This design was run with a modified .lib file in place of the original IHP SG13G2 PDK's. Gate delays, capacitances and power were changed (see the excerpt below), so these are not the results of the original IHP SG13G2. The PDK's .lef, .gds and wire RC files are unchanged.

<file path="config.mk">
export PLATFORM = ihp-sg13g2
export DESIGN_NAME = debug_response_tx_flat
export DESIGN_NICKNAME = d
export VERILOG_FILES = /design/src/rtl/debug_response_tx_if.sv /design/src/rtl/debug_response_tx.sv /design/src/flat_wrapper.sv
export SDC_FILE = /design/constraint.sdc
export NUM_CORES = 1
export LEC_CHECK = 0
export ABC_AREA = 1
export BUFFER_PORTS_ARGS = -buffer_cell sg13g2_buf_2
export CAP_MARGIN = 30
export CORE_MARGIN = 35
export CORE_UTILIZATION = 35
export DETAILED_ROUTE_END_ITERATION = 8
export LIB_FILES = /design/modified/sg13g2_stdcell_typ_1p20V_25C.lib
export SLEW_MARGIN = 25
export SYNTH_ARGS = -nofsm -noshare
export SYNTH_HDL_FRONTEND = slang
export SYNTH_SLANG_ARGS = --single-unit
</file>
<file path="constraint.sdc">
create_clock -name CLK -period 1.55 [get_ports CLK]
set_input_delay 0 -clock CLK [delete_from_list [all_inputs] [get_ports CLK]]
set_output_delay 0 -clock CLK [all_outputs]
set_load 0.005 [all_outputs]
</file>
<file path="src/rtl/debug_response_tx_if.sv">
// Interface for the debug response transmitter.
// It carries the capture strobe and data word, the UART byte handshake, and the status flags.
// The slave modport is used by debug_response_tx.
// The master modport is the view from the sequencer and UART side.
interface debug_response_tx_if #(
  parameter int DATA_WIDTH = 16
);
  logic                  DEBUG_LD_DATA_EN;
  logic [DATA_WIDTH-1:0] DEBUG_DATA;
  logic                  TX_READY;
  logic                  TX_LOAD;
  logic [7:0]            TX_BYTE;
  logic                  DEBUG_TX_BUSY;
  logic                  DEBUG_TX_OVERRUN;
  logic                  OVERRUN_CLR;

  modport slave (
    input  DEBUG_LD_DATA_EN, DEBUG_DATA, TX_READY, OVERRUN_CLR,
    output TX_LOAD, TX_BYTE, DEBUG_TX_BUSY, DEBUG_TX_OVERRUN
  );

  modport master (
    output DEBUG_LD_DATA_EN, DEBUG_DATA, TX_READY, OVERRUN_CLR,
    input  TX_LOAD, TX_BYTE, DEBUG_TX_BUSY, DEBUG_TX_OVERRUN
  );
endinterface

</file>
<file path="src/rtl/debug_response_tx.sv">
// debug_response_tx: frames a captured debug word as HEADER followed by its data bytes.
// The data bytes are sent most significant byte first, one byte per UART TX handshake.
// It holds one active frame and one pending word, and keeps a sticky overrun flag.
// Optional macro DEBUG_TX_CHECKSUM_EN appends a checksum byte so that the frame sums to zero.
module debug_response_tx #(
  parameter int         DATA_WIDTH = 16,
  parameter logic [7:0] HEADER     = 8'hA5
) (
  input  logic              CLK,
  input  logic              RESETN,
  debug_response_tx_if.slave bus
);
  localparam int NB = DATA_WIDTH / 8;
`ifdef DEBUG_TX_CHECKSUM_EN
  localparam int LAST = NB + 1;
`else
  localparam int LAST = NB;
`endif
  localparam int IDX_W = $clog2(LAST + 1);
  localparam logic [IDX_W-1:0] LAST_IDX = IDX_W'(LAST);

  localparam logic [1:0] S_IDLE = 2'd0;
  localparam logic [1:0] S_SEND = 2'd1;
  localparam logic [1:0] S_WAIT = 2'd2;

  logic [1:0]            state_q, state_d;
  logic [IDX_W-1:0]      idx_q, idx_d;
  logic                  wait_first_q, wait_first_d;
  logic                  pend_vld_q, pend_vld_d;
  logic                  tx_load_q, tx_load_d;
  logic [7:0]            tx_byte_q, tx_byte_d;
  logic                  overrun_q, overrun_d;
  logic [DATA_WIDTH-1:0] shift_q, shift_d;
  logic [DATA_WIDTH-1:0] pend_q, pend_d;
  logic [7:0]            cur_byte;
  logic                  frame_done;
  logic                  overrun_set;
`ifdef DEBUG_TX_CHECKSUM_EN
  logic [7:0]            acc_q, acc_d;
`endif

  // Byte for the current index: the header, then the top byte of the shift register, then optionally the checksum
  always_comb begin
    cur_byte = shift_q[DATA_WIDTH-1 -: 8];
    if (idx_q == '0) cur_byte = HEADER;
`ifdef DEBUG_TX_CHECKSUM_EN
    else if (idx_q == LAST_IDX) cur_byte = 8'h00 - acc_q;
`endif
  end

  // Next-state logic: the frame sequencer, pending-slot management and overrun detection
  always_comb begin
    state_d      = state_q;
    idx_d        = idx_q;
    wait_first_d = wait_first_q;
    pend_vld_d   = pend_vld_q;
    tx_load_d    = 1'b0;
    tx_byte_d    = tx_byte_q;
    shift_d      = shift_q;
    pend_d       = pend_q;
    frame_done   = 1'b0;
    overrun_set  = 1'b0;
`ifdef DEBUG_TX_CHECKSUM_EN
    acc_d        = acc_q;
`endif
    case (state_q)
      S_IDLE: begin
        if (bus.DEBUG_LD_DATA_EN) begin
          shift_d = bus.DEBUG_DATA;
          idx_d   = '0;
          state_d = S_SEND;
`ifdef DEBUG_TX_CHECKSUM_EN
          acc_d   = 8'h00;
`endif
        end
      end
      S_SEND: begin
        if (bus.TX_READY) begin
          tx_load_d    = 1'b1;
          tx_byte_d    = cur_byte;
          state_d      = S_WAIT;
          wait_first_d = 1'b1;
          if (idx_q != '0) shift_d = shift_q << 8;
`ifdef DEBUG_TX_CHECKSUM_EN
          acc_d        = acc_q + cur_byte;
`endif
        end
      end
      S_WAIT: begin
        // The UART keeps TX_READY high for one cycle after a load, so that cycle is skipped
        if (wait_first_q) begin
          wait_first_d = 1'b0;
        end else if (bus.TX_READY) begin
          if (idx_q == LAST_IDX) begin
            frame_done = 1'b1;
          end else begin
            idx_d   = idx_q + 1'b1;
            state_d = S_SEND;
          end
        end
      end
      default: state_d = S_IDLE;
    endcase

    if (frame_done) begin
      if (pend_vld_q) begin
        shift_d    = pend_q;
        pend_vld_d = 1'b0;
        idx_d      = '0;
        state_d    = S_SEND;
`ifdef DEBUG_TX_CHECKSUM_EN
        acc_d      = 8'h00;
`endif
      end else begin
        state_d = S_IDLE;
      end
    end

    // A strobe in the completion cycle with no pending word starts the next frame directly
    if (bus.DEBUG_LD_DATA_EN && (state_q != S_IDLE)) begin
      if (pend_vld_q) begin
        overrun_set = 1'b1;
      end else if (frame_done) begin
        shift_d = bus.DEBUG_DATA;
        idx_d   = '0;
        state_d = S_SEND;
`ifdef DEBUG_TX_CHECKSUM_EN
        acc_d   = 8'h00;
`endif
      end else begin
        pend_d     = bus.DEBUG_DATA;
        pend_vld_d = 1'b1;
      end
    end

    overrun_d = overrun_set | (overrun_q & ~bus.OVERRUN_CLR);
  end

  // Control and output registers, cleared by the asynchronous reset
  always_ff @(posedge CLK or negedge RESETN) begin
    if (!RESETN) begin
      state_q      <= S_IDLE;
      idx_q        <= '0;
      wait_first_q <= 1'b0;
      pend_vld_q   <= 1'b0;
      tx_load_q    <= 1'b0;
      tx_byte_q    <= 8'h00;
      overrun_q    <= 1'b0;
    end else begin
      state_q      <= state_d;
      idx_q        <= idx_d;
      wait_first_q <= wait_first_d;
      pend_vld_q   <= pend_vld_d;
      tx_load_q    <= tx_load_d;
      tx_byte_q    <= tx_byte_d;
      overrun_q    <= overrun_d;
    end
  end

  // Data holding registers; they are only read while a matching valid state is set, so they need no reset
  always_ff @(posedge CLK) begin
    shift_q <= shift_d;
    pend_q  <= pend_d;
`ifdef DEBUG_TX_CHECKSUM_EN
    acc_q   <= acc_d;
`endif
  end

  assign bus.TX_LOAD          = tx_load_q;
  assign bus.TX_BYTE          = tx_byte_q;
  assign bus.DEBUG_TX_BUSY    = (state_q != S_IDLE) | pend_vld_q;
  assign bus.DEBUG_TX_OVERRUN = overrun_q;
endmodule
</file>
<file path="src/flat_wrapper.sv">
// flat-port wrapper written by rule: the top's interface ports become plain ports
module debug_response_tx_flat 
#(
  parameter int         DATA_WIDTH = 16,
  parameter logic [7:0] HEADER     = 8'hA5
)
  (CLK, RESETN, bus_DEBUG_LD_DATA_EN, bus_DEBUG_DATA, bus_TX_READY, bus_OVERRUN_CLR, bus_TX_LOAD, bus_TX_BYTE, bus_DEBUG_TX_BUSY, bus_DEBUG_TX_OVERRUN);
  debug_response_tx_if #(.DATA_WIDTH(DATA_WIDTH)) bus_i ();
  input  logic CLK;
  input  logic RESETN;
  input wire logic [$bits(bus_i.DEBUG_LD_DATA_EN)-1:0] bus_DEBUG_LD_DATA_EN;
  input wire logic [$bits(bus_i.DEBUG_DATA)-1:0] bus_DEBUG_DATA;
  input wire logic [$bits(bus_i.TX_READY)-1:0] bus_TX_READY;
  input wire logic [$bits(bus_i.OVERRUN_CLR)-1:0] bus_OVERRUN_CLR;
  output wire logic [$bits(bus_i.TX_LOAD)-1:0] bus_TX_LOAD;
  output wire logic [$bits(bus_i.TX_BYTE)-1:0] bus_TX_BYTE;
  output wire logic [$bits(bus_i.DEBUG_TX_BUSY)-1:0] bus_DEBUG_TX_BUSY;
  output wire logic [$bits(bus_i.DEBUG_TX_OVERRUN)-1:0] bus_DEBUG_TX_OVERRUN;
  assign bus_i.DEBUG_LD_DATA_EN = bus_DEBUG_LD_DATA_EN;
  assign bus_i.DEBUG_DATA = bus_DEBUG_DATA;
  assign bus_i.TX_READY = bus_TX_READY;
  assign bus_i.OVERRUN_CLR = bus_OVERRUN_CLR;
  assign bus_TX_LOAD = bus_i.TX_LOAD;
  assign bus_TX_BYTE = bus_i.TX_BYTE;
  assign bus_DEBUG_TX_BUSY = bus_i.DEBUG_TX_BUSY;
  assign bus_DEBUG_TX_OVERRUN = bus_i.DEBUG_TX_OVERRUN;
  debug_response_tx #(.DATA_WIDTH(DATA_WIDTH), .HEADER(HEADER)) u_core (.CLK(CLK), .RESETN(RESETN), .bus(bus_i));
endmodule
</file>
<file path="ihp-sg13g2_excerpts/config.mk">
# Some lines of ihp-sg13g2/config.mk
# The design's config.mk overrides what is set with ?=.
export DONT_USE_CELLS += \
sg13g2_lgcp_1 \
sg13g2_sighold \
sg13g2_slgcp_1 \
sg13g2_dfrbp_2
export IO_PLACER_V ?= Metal2
export IO_PLACER_H ?= Metal3
export CORE_MARGIN ?= 17.5
export PLACE_DENSITY ?= 0.65
export MIN_ROUTING_LAYER    ?= Metal2
export MAX_ROUTING_LAYER    ?= Metal5
</file>
<file path="ihp-sg13g2_excerpts/tech.lef">
# Some lines of ihp-sg13g2/lef/sg13g2_tech.lef
LAYER Metal2
  TYPE ROUTING ;
  DIRECTION VERTICAL ;
  PITCH 0.48 ;
  WIDTH 0.20 ;
END Metal2
LAYER Metal3
  TYPE ROUTING ;
  DIRECTION HORIZONTAL ;
  PITCH 0.42 ;
  WIDTH 0.20 ;
END Metal3
LAYER Metal4
  TYPE ROUTING ;
  DIRECTION VERTICAL ;
  PITCH 0.48 ;
  WIDTH 0.20 ;
END Metal4
LAYER Metal5
  TYPE ROUTING ;
  DIRECTION HORIZONTAL ;
  PITCH 0.42 ;
  WIDTH 0.20 ;
END Metal5
# Some lines of ihp-sg13g2/lef/sg13g2_stdcell.lef
SITE CoreSite
  CLASS CORE ;
  SIZE 0.48 BY 3.78 ;
END CoreSite
</file>
<file path="ihp-sg13g2_excerpts/setRC.tcl">
# Some lines of ihp-sg13g2/setRC.tcl
# kohm/um and pF/um, for estimates until the routed wires are extracted.
set_layer_rc -layer Metal2 -resistance 2.53519E-03 -capacitance 1.69121E-04
set_layer_rc -layer Metal3 -resistance 1.54329E-03 -capacitance 1.82832E-04
set_layer_rc -layer Metal4 -resistance 6.31424E-04 -capacitance 1.66454E-04
set_layer_rc -layer Metal5 -resistance 6.84051E-04 -capacitance 8.57431E-05
set_wire_rc -signal -resistance 2.07259E-03 -capacitance 1.73072E-04
set_wire_rc -clock -resistance 2.48603E-03 -capacitance 1.44812E-04
</file>
<file path="ihp-sg13g2_excerpts/modified/cells.lib">
/* modified .lib: these are not the original PDK's values */
/* An excerpt, not the whole library; the values are the modified ones that the flow read. Cells:
   for some kinds of gate, the type with the most instances after synthesis of run 1. Some cells of
   the worst setup path after synthesis of run 1 are included. Delay tables are given for some arcs
   of that path, cut to the rows and columns near its slews and loads. The other tables are samples,
   cut to their first index points. Everything else is left out. */
/* /design/modified/sg13g2_stdcell_typ_1p20V_25C.lib (modified) */
library (sg13g2_stdcell_typ_1p20V_25C) {
  delay_model : table_lookup;
  capacitive_load_unit (1,pf);
  leakage_power_unit : "1pW";
  time_unit : "1ns";
  voltage_unit : "1V";
  nom_voltage : 1.2;
  power_lut_template (POWER_7x7ds1) {
    variable_1 : input_transition_time;
    variable_2 : total_output_net_capacitance;
  }
  lu_table_template (TIMING_DELAY_7x7ds1) {
    variable_1 : input_net_transition;
    variable_2 : total_output_net_capacitance;
  }
  power_lut_template (passive_POWER_7x1ds1) {
    variable_1 : input_transition_time;
  }
  cell (sg13g2_a21oi_1) {
    area : 9.072;
    cell_leakage_power : 103.029;
    pin (Y) {
      direction : "output";
      function : "!((A1*A2)+B1)";
      timing () {
        related_pin : "A1";
        timing_sense : negative_unate;
        timing_type : combinational;
        cell_rise (TIMING_DELAY_7x7ds1) {
          index_1 ("0.0186, 0.0966, 0.174");
          index_2 ("0.001, 0.0234, 0.039");
          values ( \
            "0.0356518, 0.135814, 0.204239", \
            "0.0552123, 0.160483, 0.22923", \
            "0.0659198, 0.181224, 0.250846" \
          );
        }
      }
    }
    pin (A1) {
      direction : "input";
      capacitance : 0.00217002;
    }
    pin (A2) {
      direction : "input";
      capacitance : 0.00219563;
    }
    pin (B1) {
      direction : "input";
      capacitance : 0.00207237;
    }
  }
  cell (sg13g2_buf_2) {
    area : 9.072;
    cell_leakage_power : 150.682;
    pin (X) {
      direction : "output";
      function : "A";
    }
    pin (A) {
      direction : "input";
      capacitance : 0.00201683;
    }
  }
  cell (sg13g2_buf_4) {
    area : 14.5152;
    pin (X) {
      direction : "output";
      function : "A";
      timing () {
        related_pin : "A";
        timing_sense : positive_unate;
        timing_type : combinational;
        cell_fall (TIMING_DELAY_7x7ds1) {
          index_1 ("0.0186, 0.0966, 0.174");
          index_2 ("0.001, 0.0936");
          values ( \
            "0.0505801, 0.102583", \
            "0.0808745, 0.133695", \
            "0.100865, 0.155375" \
          );
        }
      }
    }
    pin (A) {
      direction : "input";
      capacitance : 0.00285066;
    }
  }
  cell (sg13g2_dfrbpq_1) {
    area : 48.9888;
    cell_leakage_power : 857.667;
    pin (Q) {
      direction : "output";
      function : "IQ";
      timing () {
        related_pin : "CLK";
        timing_sense : non_unate;
        timing_type : rising_edge;
        cell_rise (TIMING_DELAY_7x7ds1) {
          index_1 ("0.0186, 0.0966");
          index_2 ("0.001, 0.0234");
          values ( \
            "0.139118, 0.197185", \
            "0.172556, 0.231135" \
          );
        }
      }
    }
    pin (CLK) {
      direction : "input";
      capacitance : 0.00282507;
      internal_power () {
        rise_power (passive_POWER_7x1ds1) {
          index_1 ("0.0186, 0.0966, 0.174");
          values ( \
            "0.0109363, 0.0105539, 0.01058" \
          );
        }
      }
    }
    pin (D) {
      direction : "input";
      capacitance : 0.00144801;
    }
    pin (RESET_B) {
      direction : "input";
      capacitance : 0.00518839;
    }
    ff (IQ,IQN) {
      clear : "RESET_B'";
      clocked_on : "CLK";
      next_state : "D";
    }
  }
  cell (sg13g2_inv_1) {
    area : 5.4432;
    cell_leakage_power : 59.853;
    pin (Y) {
      direction : "output";
      function : "!(A)";
    }
    pin (A) {
      direction : "input";
      capacitance : 0.00217926;
    }
  }
  cell (sg13g2_inv_4) {
    area : 10.8864;
    pin (Y) {
      direction : "output";
      function : "!(A)";
      timing () {
        related_pin : "A";
        timing_sense : negative_unate;
        timing_type : combinational;
        cell_fall (TIMING_DELAY_7x7ds1) {
          index_1 ("0.0186, 0.0966");
          index_2 ("0.001, 0.0936");
          values ( \
            "0.013337, 0.0591337", \
            "0.0262238, 0.0964951" \
          );
        }
      }
    }
    pin (A) {
      direction : "input";
      capacitance : 0.00852804;
    }
  }
  cell (sg13g2_nand2_1) {
    area : 7.2576;
    cell_leakage_power : 65.8089;
    pin (Y) {
      direction : "output";
      function : "!(A*B)";
      internal_power () {
        related_pin : "B";
        rise_power (POWER_7x7ds1) {
          index_1 ("0.0186, 0.0966");
          index_2 ("0.001, 0.0234, 0.039");
          values ( \
            "0.00291559, 0.00313611, 0.00309922", \
            "0.00268757, 0.00293264, 0.00294041" \
          );
        }
      }
    }
    pin (A) {
      direction : "input";
      capacitance : 0.00305909;
    }
    pin (B) {
      direction : "input";
      capacitance : 0.00315681;
    }
  }
  cell (sg13g2_nand2_2) {
    area : 10.8864;
    pin (Y) {
      direction : "output";
      function : "!(A*B)";
      timing () {
        related_pin : "A";
        timing_sense : negative_unate;
        timing_type : combinational;
        cell_fall (TIMING_DELAY_7x7ds1) {
          index_1 ("0.0966, 0.174, 0.3294");
          index_2 ("0.001, 0.0468, 0.078");
          values ( \
            "0.0335783, 0.117221, 0.163662", \
            "0.041717, 0.142032, 0.191322", \
            "0.0526715, 0.181068, 0.238688" \
          );
        }
      }
    }
    pin (A) {
      direction : "input";
      capacitance : 0.00592712;
    }
    pin (B) {
      direction : "input";
      capacitance : 0.00605592;
    }
  }
  cell (sg13g2_nor2_1) {
    area : 7.2576;
    cell_leakage_power : 90.3866;
    pin (Y) {
      direction : "output";
      function : "!(A+B)";
      timing () {
        related_pin : "B";
        timing_sense : negative_unate;
        timing_type : combinational;
        cell_fall (TIMING_DELAY_7x7ds1) {
          index_1 ("0.0186, 0.0966, 0.174");
          index_2 ("0.001, 0.0234");
          values ( \
            "0.0160153, 0.0538306", \
            "0.0315334, 0.0874401", \
            "0.0398168, 0.112535" \
          );
        }
      }
      internal_power () {
        related_pin : "B";
        rise_power (POWER_7x7ds1) {
          index_1 ("0.0186, 0.0966, 0.174");
          index_2 ("0.001, 0.0234, 0.039");
          values ( \
            "0.00349966, 0.00415423, 0.00415816", \
            "0.00336897, 0.00375739, 0.00381304", \
            "0.00361038, 0.00372274, 0.00375257" \
          );
        }
      }
    }
    pin (A) {
      direction : "input";
      capacitance : 0.00297987;
    }
    pin (B) {
      direction : "input";
      capacitance : 0.00286068;
    }
  }
  cell (sg13g2_o21ai_1) {
    area : 9.072;
    cell_leakage_power : 112.71;
    pin (Y) {
      direction : "output";
      function : "!((A1+A2)*B1)";
      timing () {
        related_pin : "A1";
        timing_sense : negative_unate;
        timing_type : combinational;
        cell_rise (TIMING_DELAY_7x7ds1) {
          index_1 ("0.0186, 0.0966, 0.174");
          index_2 ("0.001, 0.0234");
          values ( \
            "0.0608258, 0.203501", \
            "0.086767, 0.232989", \
            "0.103634, 0.258226" \
          );
        }
      }
    }
    pin (A1) {
      direction : "input";
      capacitance : 0.00279839;
    }
    pin (A2) {
      direction : "input";
      capacitance : 0.0027727;
    }
    pin (B1) {
      direction : "input";
      capacitance : 0.00266399;
    }
  }
  cell (sg13g2_tiehi) {
    area : 7.2576;
    cell_leakage_power : 54.5821;
    pin (L_HI) {
      direction : "output";
      function : "1";
    }
  }
}
</file>
# results with the modified .lib
Use of the excerpt's cells after synthesis of run 1:

Instances and area
* nand2_1: count 116, total area 841.9 um2
* dfrbpq_1: count 48, total area 2351.5 um2
* inv_1: count 47, total area 255.8 um2
* nor2_1: count 38, total area 275.8 um2
* o21ai_1: count 30, total area 272.2 um2
* a21oi_1: count 25, total area 226.8 um2
* buf_2: count 6, total area 54.4 um2
* nand2_2: count 5, total area 54.4 um2
* buf_4: count 4, total area 58.1 um2
* inv_4: count 3, total area 32.7 um2
* tiehi: count 1, total area 7.3 um2
* other types (10): count 65, total area 678.1 um2
* total: count 388, total area 5108.9 um2

Slew, load and delay along the worst setup path after synthesis of run 1:

Ideal clock, no wire load.

* path kind: register -> register
* clock arrival at the launching flip-flop: 0.0000 ns

Arc by arc
* dfrbpq_1: arc CLK->Q, edge in and out rise->rise, input transition 0.0000 ns, fanout 1, load 0.0067 pF, arc delay 0.1459 ns, output arrival 0.1459 ns
* buf_8: arc A->X, edge in and out rise->rise, input transition 0.0348 ns, fanout 10, load 0.0328 pF, arc delay 0.0617 ns, output arrival 0.2076 ns
* inv_4: arc A->Y, edge in and out rise->fall, input transition 0.0246 ns, fanout 2, load 0.0084 pF, arc delay 0.0181 ns, output arrival 0.2257 ns
* nor2_2: arc B->Y, edge in and out fall->rise, input transition 0.0114 ns, fanout 3, load 0.0112 pF, arc delay 0.0435 ns, output arrival 0.2693 ns
* nand2_2: arc B->Y, edge in and out rise->fall, input transition 0.0483 ns, fanout 2, load 0.0075 pF, arc delay 0.0396 ns, output arrival 0.3089 ns
* nor2_2: arc B->Y, edge in and out fall->rise, input transition 0.0257 ns, fanout 10, load 0.0318 pF, arc delay 0.0928 ns, output arrival 0.4017 ns
* nand2_2: arc A->Y, edge in and out rise->fall, input transition 0.1075 ns, fanout 5, load 0.0175 pF, arc delay 0.0657 ns, output arrival 0.4674 ns
* buf_4: arc A->X, edge in and out fall->fall, input transition 0.0529 ns, fanout 10, load 0.0396 pF, arc delay 0.0857 ns, output arrival 0.5531 ns
* nor2_2: arc B->Y, edge in and out fall->rise, input transition 0.0367 ns, fanout 1, load 0.0029 pF, arc delay 0.0306 ns, output arrival 0.5838 ns
* nor2_1: arc B->Y, edge in and out rise->fall, input transition 0.0247 ns, fanout 1, load 0.0030 pF, arc delay 0.0208 ns, output arrival 0.6045 ns
* nand2_1: arc B->Y, edge in and out fall->rise, input transition 0.0270 ns, fanout 1, load 0.0031 pF, arc delay 0.0244 ns, output arrival 0.6290 ns
* nand2_1: arc A->Y, edge in and out rise->fall, input transition 0.0191 ns, fanout 1, load 0.0015 pF, arc delay 0.0222 ns, output arrival 0.6512 ns

* arrival time: 0.6512 ns
* data required time: 1.4468 ns
* path slack: 0.7956 ns

# results with the modified .lib
==> results of run 1 <==
## placed cells by master, fill, tap and decap left out, types with 5 or more instances in the layout
cell           netlist  layout
nand2_1            116     116
dfrbpq_1            48      48
inv_1               47      47
nor2_1              38      38
tiehi                1      32
buf_2                6      31
o21ai_1             30      30
buf_1                5      28
nand3_1             26      26
a21oi_1             25      25
nor2_2              13      13
a22oi_1             12      12
buf_4                4       9
dlygate4sd3_1        0       8
nand2_2              5       5
## cell type report
type,count,share of cell area
sequential,48,0.401
timing repair buffer,67,0.105
inverter,50,0.0492
multi-input combinational,271,0.383
tie,32,0.0396
clock buffer,9,0.0223
## final timing paths
path / start / end / slack [ps] / cells past startpoint
worst min register to register: u_core.shift_q[8] / u_core.bus.TX_BYTE[0] / 240 / 2
worst max-delay path: u_core.state_q[1] / u_core.pend_q[0] / 440 / 11
min in group asynchronous: RESETN / u_core.state_q[1] / 290 / 2
worst min-delay path: bus_DEBUG_DATA[2] / u_core.pend_q[2] / 8 / 3
worst max register to register: u_core.state_q[1] / u_core.pend_q[0] / 440 / 11
max in group asynchronous: RESETN / u_core.bus.TX_BYTE[7] / 900 / 4
## registers in the layout (all words and copies together) (netlist names)
name and cells:
u_core.pend_q 16, u_core.bus.TX_BYTE 8, u_core.shift_q 16, u_core.idx_q 2, u_core.wait_first_q 1, u_core.bus.DEBUG_TX_OVERRUN 1
u_core.bus.TX_LOAD 1, u_core.state_q 2, u_core.pend_vld_q 1
## critical path, stage by stage, from the launching register on
cell,delay (ps)
dfrbpq_1,200
inv_4,30
nor2_2,50
nand2_2,40
nor2_2,70
buf_1,140
inv_4,40
buf_1,130
nand2_2,60
buf_1,140
nand2_1,50
o21ai_1,40
## per-stage QoR
stage / hold slack (ps) / instances / setup WS, ps / total power (uW) / instance area [um2]
after floorplan: 72.2 / 419 / 796 / 3430 / 5330
after global placement: 124 / 460 / 525 / 3670 / 5600
after detailed placement: 126 / 460 / 455 / 3710 / 5600
after CTS: 2.83 / 476 / 440 / 4270 / 5840
after global routing: 1.17 / 477 / 324 / 4490 / 5860
final: 8.39 / 477 / 444 / 4240 / 5860
## routing by layer
metal | vias up | GRT usage
Metal4 | 0 | 0
Metal2 | 1123 | 0.0941
Metal3 | 38 | 0.0623
Metal1 | 1407 | -
Metal5 | - | 0
## power by group through the flow
stage / clock, uW / sequential [uW] / combinational, uW
6_report: 540 / 2490 / 1210
3_5_place_dp: 0 / 2510 / 1200
5_1_grt: 605 / 2530 / 1360
3_3_place_gp: 0 / 2500 / 1160
4_1_cts: 563 / 2500 / 1210
2_1_floorplan: 0 / 2440 / 984
## synthesized netlist by cell type
cell type    n
nand2_1    116
dfrbpq_1    48
inv_1       47
nor2_1      38
o21ai_1     30
nand3_1     26
a21oi_1     25
nor2_2      13
a22oi_1     12
buf_2        6
buf_1        5
nand2_2      5
buf_4        4
buf_8        3
inv_4        3
nand2b_1     2
a21o_1       1
nand4_1      1
nor2b_1      1
nor2b_2      1
tiehi        1
## cell families after synthesis
logic type      count (synthesis)
simple gates                  203
compound gates                 68
other cells                     1
buf+inv                        68
flops                          48
## timing repair
item                                   4_1_cts  5_1_grt
hold buffers                                 7        1
setup buffers                                0        0
gates resized for setup                      0        0
endpoints found under the hold margin       10        1
==> impl_metrics.py, run 1 <==
metrics = {
    "run_status": {
        "status": "complete, no violations",
    },
    "detailed_routing": {
        "drc": 0,
        "wl_metal3_um": 4560,
        "wl_um": 10400,
        "post_drt_via_cell_ratio": 5.38,
        "wl_per_cell_um": 21.7,
        "wl_metal4_um": 153,
        "drt-pass1-iter-count": 4,
        "ant_nets": 0,
        "num_vias": 2568,
        "drt_first_iter_violations": 141,
        "top_layer": "Metal4",
        "wl_metal2_um": 5650,
    },
    "clock_tree": {
        "h-tree-depth": 3,
        "insertion_delay_ps": 180,
        "cts_made_buffers": 9,
        "clockRootBuffer": "buf_4",
        "cts.sinks": 48,
        "cts_tree": "built",
        "clkTransAtPathRegs_ps": 40,
        "cts_buffer_depth": 2,
    },
    "worst_setup_path": {
        "end_kind": "register",
        "worstPathMaxFanout": 8,
        "worstPathArrival_ps": 1170,
        "cp_data_required_time_ps": 1610,
        "start_kind": "register",
        "worstSetupPathType": "register to register",
    },
    "finish": {
        "layout-drive-gt1-share": 0.130,
        "layout.nets": 500,
        "fillers": 943,
        "multi_input_area_um2": 2240,
        "fin_util": 0.415,
        "area_growth_pct": 14.7,
        "diodes": 0,
        "seqCellArea_um2": 2350,
    },
    "power_and_ir_drop": {
        "p_clk_frac": 0.127,
        "powerDensity_nw_per_um2": 724,
        "intPower_uw": 3180,
        "p_seq_frac": 0.587,
        "switchingPower_uw": 1070,
        "swShare": 0.252,
        "p_leak_uw": 0.514,
        "combPwrFrac": 0.286,
        "vdd.ir_drop.worst_uv": 10300,
    },
    "timing": {
        "drv_fanout": 0,
        "slew_headroom": 0.928,
        "finalCritPeriodShare": 0.713,
        "tightest_slew_ps": 180,
        "fin_setup_tns_ps": 0,
        "final_max_slew_viol_count": 0,
        "fin_skew_ps": 7.23,
        "hold_viol_final": 0,
        "rsz0062_at_grt": "false",
        "finalCriticalPeriod_ps": 1110,
        "setup_viol": 0,
        "max_freq_mhz": 904,
    },
    "logic_synthesis": {
        "synth_comb_area_leader": "simple AND/OR/NAND/NOR gates",
        "syn_area_um2": 5110,
        "synth_top_area_cell": "dfrbpq_1",
        "synth-compound-area-share": 0.126,
        "ys_ff_latch": 48,
        "synthSimpleGateAreaFrac": 0.313,
        "synth_cell_types": 21,
        "syn_area_per_cell_um2": 13.2,
        "yosys_warnings": 1,
        "post-synth-top-area-fraction": 0.460,
        "synth_seq_area_share": 0.460,
        "postSynthCellCount": 388,
        "synthMuxAreaShare": 0,
        "yosys-top-cells-area": "dfrbpq_1 (46%), nand2_1 (16%), nor2_1 (5.4%)",
        "synth_xor_xnor_area_share": 0,
    },
    "grt": {
        "antenna_found_initial": 0,
        "first_global_vias": 2580,
        "grt_max_degree": 9,
        "grt-ovfl-total": 0,
        "grt_first_pass_wirelength_um": 16100,
        "grt_util_all_layers": 0.0383,
    },
    "die": {
        "die_x_um": 191,
        "die_h_um": 191,
        "io_pins": 32,
        "nWellTaps": 0,
        "die_area_um2": 36400,
        "rows": 31,
        "start_util": 0.362,
        "core_area_um2": 14100,
    },
    "placed_design": {
        "gp_congestion": 0.478,
        "port_buffers": 31,
        "dpl.hpwl_um": 8100,
    },
    "hold_path": {
        "hp-class": "primary input to register",
    },
    "flow_run": {
        "maxCapViolations": 0,
    },
}
Note: power is estimated with default switching activity, not from simulation.
==> inputs of run 2 (changes only) <==
--- a/config.mk
+++ b/config.mk
@@ -5,7 +5,7 @@
 export SDC_FILE = /design/constraint.sdc
 export NUM_CORES = 1
 export LEC_CHECK = 0
-export ABC_AREA = 1
+export ABC_AREA = 0
 export BUFFER_PORTS_ARGS = -buffer_cell sg13g2_buf_2
 export CAP_MARGIN = 30
 export CORE_MARGIN = 35
==> constraint.sdc (replaced) <==
create_clock -name CLK -period 1 [get_ports CLK]
set_input_delay 0 -clock CLK [delete_from_list [all_inputs] [get_ports CLK]]
set_output_delay 0 -clock CLK [all_outputs]
set_load 0.005 [all_outputs]
# results with the modified .lib
==> impl_metrics.py, run 2 <==
metrics = {
    "grt": {
        "grt_max_degree": 9,
        "grt_first_pass_wirelength_um": 12400,
        "antenna_found_initial": 0,
        "grt-ovfl-total": 0,
        "grt_util_all_layers": 0.0350,
        "first_global_vias": 2005,
    },
    "logic_synthesis": {
        "synth_ff_type": "dfrbpq_1",
        "ys_ff_latch": 48,
        "synth_seq_area_share": 0.562,
        "yosys_warnings": 1,
        "synth_top_area_cell": "dfrbpq_1",
        "syn_area_per_cell_um2": 18.4,
        "yosys-top-cells-area": "dfrbpq_1 (56%), o21ai_1 (9.1%), mux2_1 (7.4%)",
        "postSynthCellCount": 227,
        "post-synth-top-area-fraction": 0.562,
        "synth_cell_types": 22,
        "yosys-top-cells-count": "dfrbpq_1 (48), o21ai_1 (42), a22oi_1 (24), nand2b_1 (19)",
        "synth_most_common_cell": "dfrbpq_1",
        "syn_area_um2": 4190,
    },
    "clock_tree": {
        "cts_tree": "built",
        "clkTransAtPathRegs_ps": 40,
        "cts_buffer_depth": 2,
        "cts.sinks": 48,
        "cts_made_buffers": 9,
        "h-tree-depth": 3,
        "clockRootBuffer": "buf_4",
        "insertion_delay_ps": 170,
    },
    "placed_design": {
        "gp_congestion": 0.504,
        "dpl.hpwl_um": 6280,
        "dpl-instance-area_um2": 4750,
        "port_buffers": 31,
        "placed_cells": 303,
    },
    "timing": {
        "fin_skew_ps": 4.50,
        "final_max_slew_viol_count": 0,
        "tightest_slew_ps": 197,
        "max_freq_mhz": 1090,
        "drv_fanout": 0,
        "slew_headroom": 0.921,
        "finalCriticalPeriod_ps": 917,
        "finalCritPeriodShare": 0.917,
        "hold_viol_final": 0,
        "setup_viol": 0,
        "rsz0062_at_grt": "false",
        "fin_setup_tns_ps": 0,
    },
    "power_and_ir_drop": {
        "switchingPower_uw": 1180,
        "intPower_uw": 4790,
        "p_clk_frac": 0.138,
        "swShare": 0.198,
        "fin_total_pwr_uw": 5970,
        "combPwrFrac": 0.240,
        "vdd.ir_drop.worst_uv": 12000,
        "p_leak_uw": 0.421,
        "p_seq_frac": 0.623,
        "powerDensity_nw_per_um2": 1180,
    },
    "worst_setup_path": {
        "worstPathMaxFanout": 8,
        "worstPathArrival_ps": 990,
        "reg2reg_depth": 5,
        "rrSetupSlack_ps": 80,
        "r2r_start": "u_core.state_q[0]",
        "reg2reg_to": "u_core.pend_q[0]",
        "start_kind": "register",
        "end_kind": "register",
        "cp_data_required_time_ps": 1070,
        "worstSetupPathType": "register to register",
    },
    "die": {
        "core_area_um2": 11500,
        "die_area_um2": 32200,
        "start_util": 0.363,
        "die_h_um": 179,
        "io_pins": 32,
        "rows": 28,
        "die_x_um": 179,
        "nWellTaps": 0,
    },
    "detailed_routing": {
        "drt_first_iter_violations": 71,
        "post_drt_via_cell_ratio": 5.97,
        "wl_um": 8010,
        "wl_per_cell_um": 25.0,
        "drt-pass1-iter-count": 4,
        "ant_nets": 0,
        "drc": 0,
        "num_vias": 1915,
    },
    "finish": {
        "mostFrequentLayoutCells": "dfrbpq_1 (48), o21ai_1 (42), buf_2 (36)",
        "final_area_um2": 5040,
        "layout_commonest_cell": "dfrbpq_1",
        "fillers": 702,
        "finalNonFillerCells": 321,
        "diodes": 0,
        "layout-drive-gt1-share": 0.153,
        "fin_util": 0.437,
        "area_growth_pct": 20.3,
        "layout.nets": 344,
    },
    "hold_path": {
        "hp-class": "primary input to register",
        "hold_end": "u_core.pend_q[11]",
        "holdPathStages": 2,
        "hold_start": "bus_DEBUG_DATA[11]",
    },
    "run_status": {
        "status": "complete, no violations",
    },
    "flow_run": {
        "maxCapViolations": 0,
    },
}
run 2: changes by cell type after synthesis, moves of 8 or more:
cell and delta:
o21ai_1 +12, inv_1 -30, nand2_1 -114, nor2_2 -13, a22oi_1 +12, nand3_1 -26
mux2_1 +17, nand2b_1 +17, a21oi_1 -15, nor2_1 -32, a221oi_1 +8
run 2: area by class of cell:
type	instances	area [um2]	share of cell area
Sequential cell	48	2350	0.467
Multi-Input combinational cell	145	1570	0.311
Timing Repair Buffer	70	662	0.131
Tie cell	32	232	0.0461
Clock buffer	9	131	0.0259
Inverter	17	92.5	0.0184
run 2: routing by layer:
metal / global-route usage / share of wire / wire (um) / vias to the layer above
Metal5: 0 / 0.0019 / 15 / -
Metal3: 0.0624 / 0.49 / 3910 / 49
Metal4: 0 / 0.028 / 225 / 2
Metal2: 0.0790 / 0.48 / 3860 / 860
Metal1: - / - / - / 1004
run 2: power by group through the flow:
stage,combinational [uW],sequential [uW],clock [uW]
6_report,1430,3720,820
5_1_grt,1600,3770,906
4_1_cts,1430,3730,852
3_5_place_dp,1390,3750,0
3_3_place_gp,1370,3740,0
2_1_floorplan,1020,3680,0
run 2: cells by family (layout without fill, tap and decap cells):
| logic type | count (synthesis) | count (layout) | share of synthesized area |
|---|---|---|---|
| and+or+nand+nor | 44 | 44 | 0.0984 |
| DFF | 48 | 48 | 0.562 |
| buffers and inverters | 33 | 96 | 0.0620 |
| muxes | 17 | 17 | 0.0737 |
| AOI/OAI and AO/OA | 84 | 84 | 0.203 |
| other | 1 | 32 | 0.00173 |
run 2: worst max-delay path: stages (launching register included):
cell,delay [ps]
dfrbpq_1,170
nand2b_2,100
nor3_2,80
or2_1,160
buf_4,120
mux2_1,180
run 2: worst max path at each step:
stage | start | endpoint | slack [ps] | cells after the start
floorplan | u_core.state_q[0] | u_core.pend_q[0] | 50 | 7
CTS | u_core.state_q[1] | u_core.pend_q[0] | 30 | 5
global route | u_core.state_q[1] | u_core.pend_q[7] | 2 | 5
global placement | u_core.state_q[1] | u_core.pend_q[2] | 70 | 5
detailed placement | u_core.state_q[1] | u_core.pend_q[0] | 50 | 5
finish | u_core.state_q[0] | u_core.pend_q[0] | 80 | 5
run 2: timing repair:
item	in CTS	in global routing
setup buffers	0	0
endpoints found under the setup margin	0	9
resized for setup	0	2
hold endpoints to repair	11	0
hold buffers	9	0
run 2: stage by stage:
stage               hold slack, ps  setup WS [ps]
CTS                           14.8           30.5
global placement               153           68.1
finish                        22.1           83.1
global route                  6.82           1.67
detailed placement             159           45.1
floorplan                     86.3           54.6
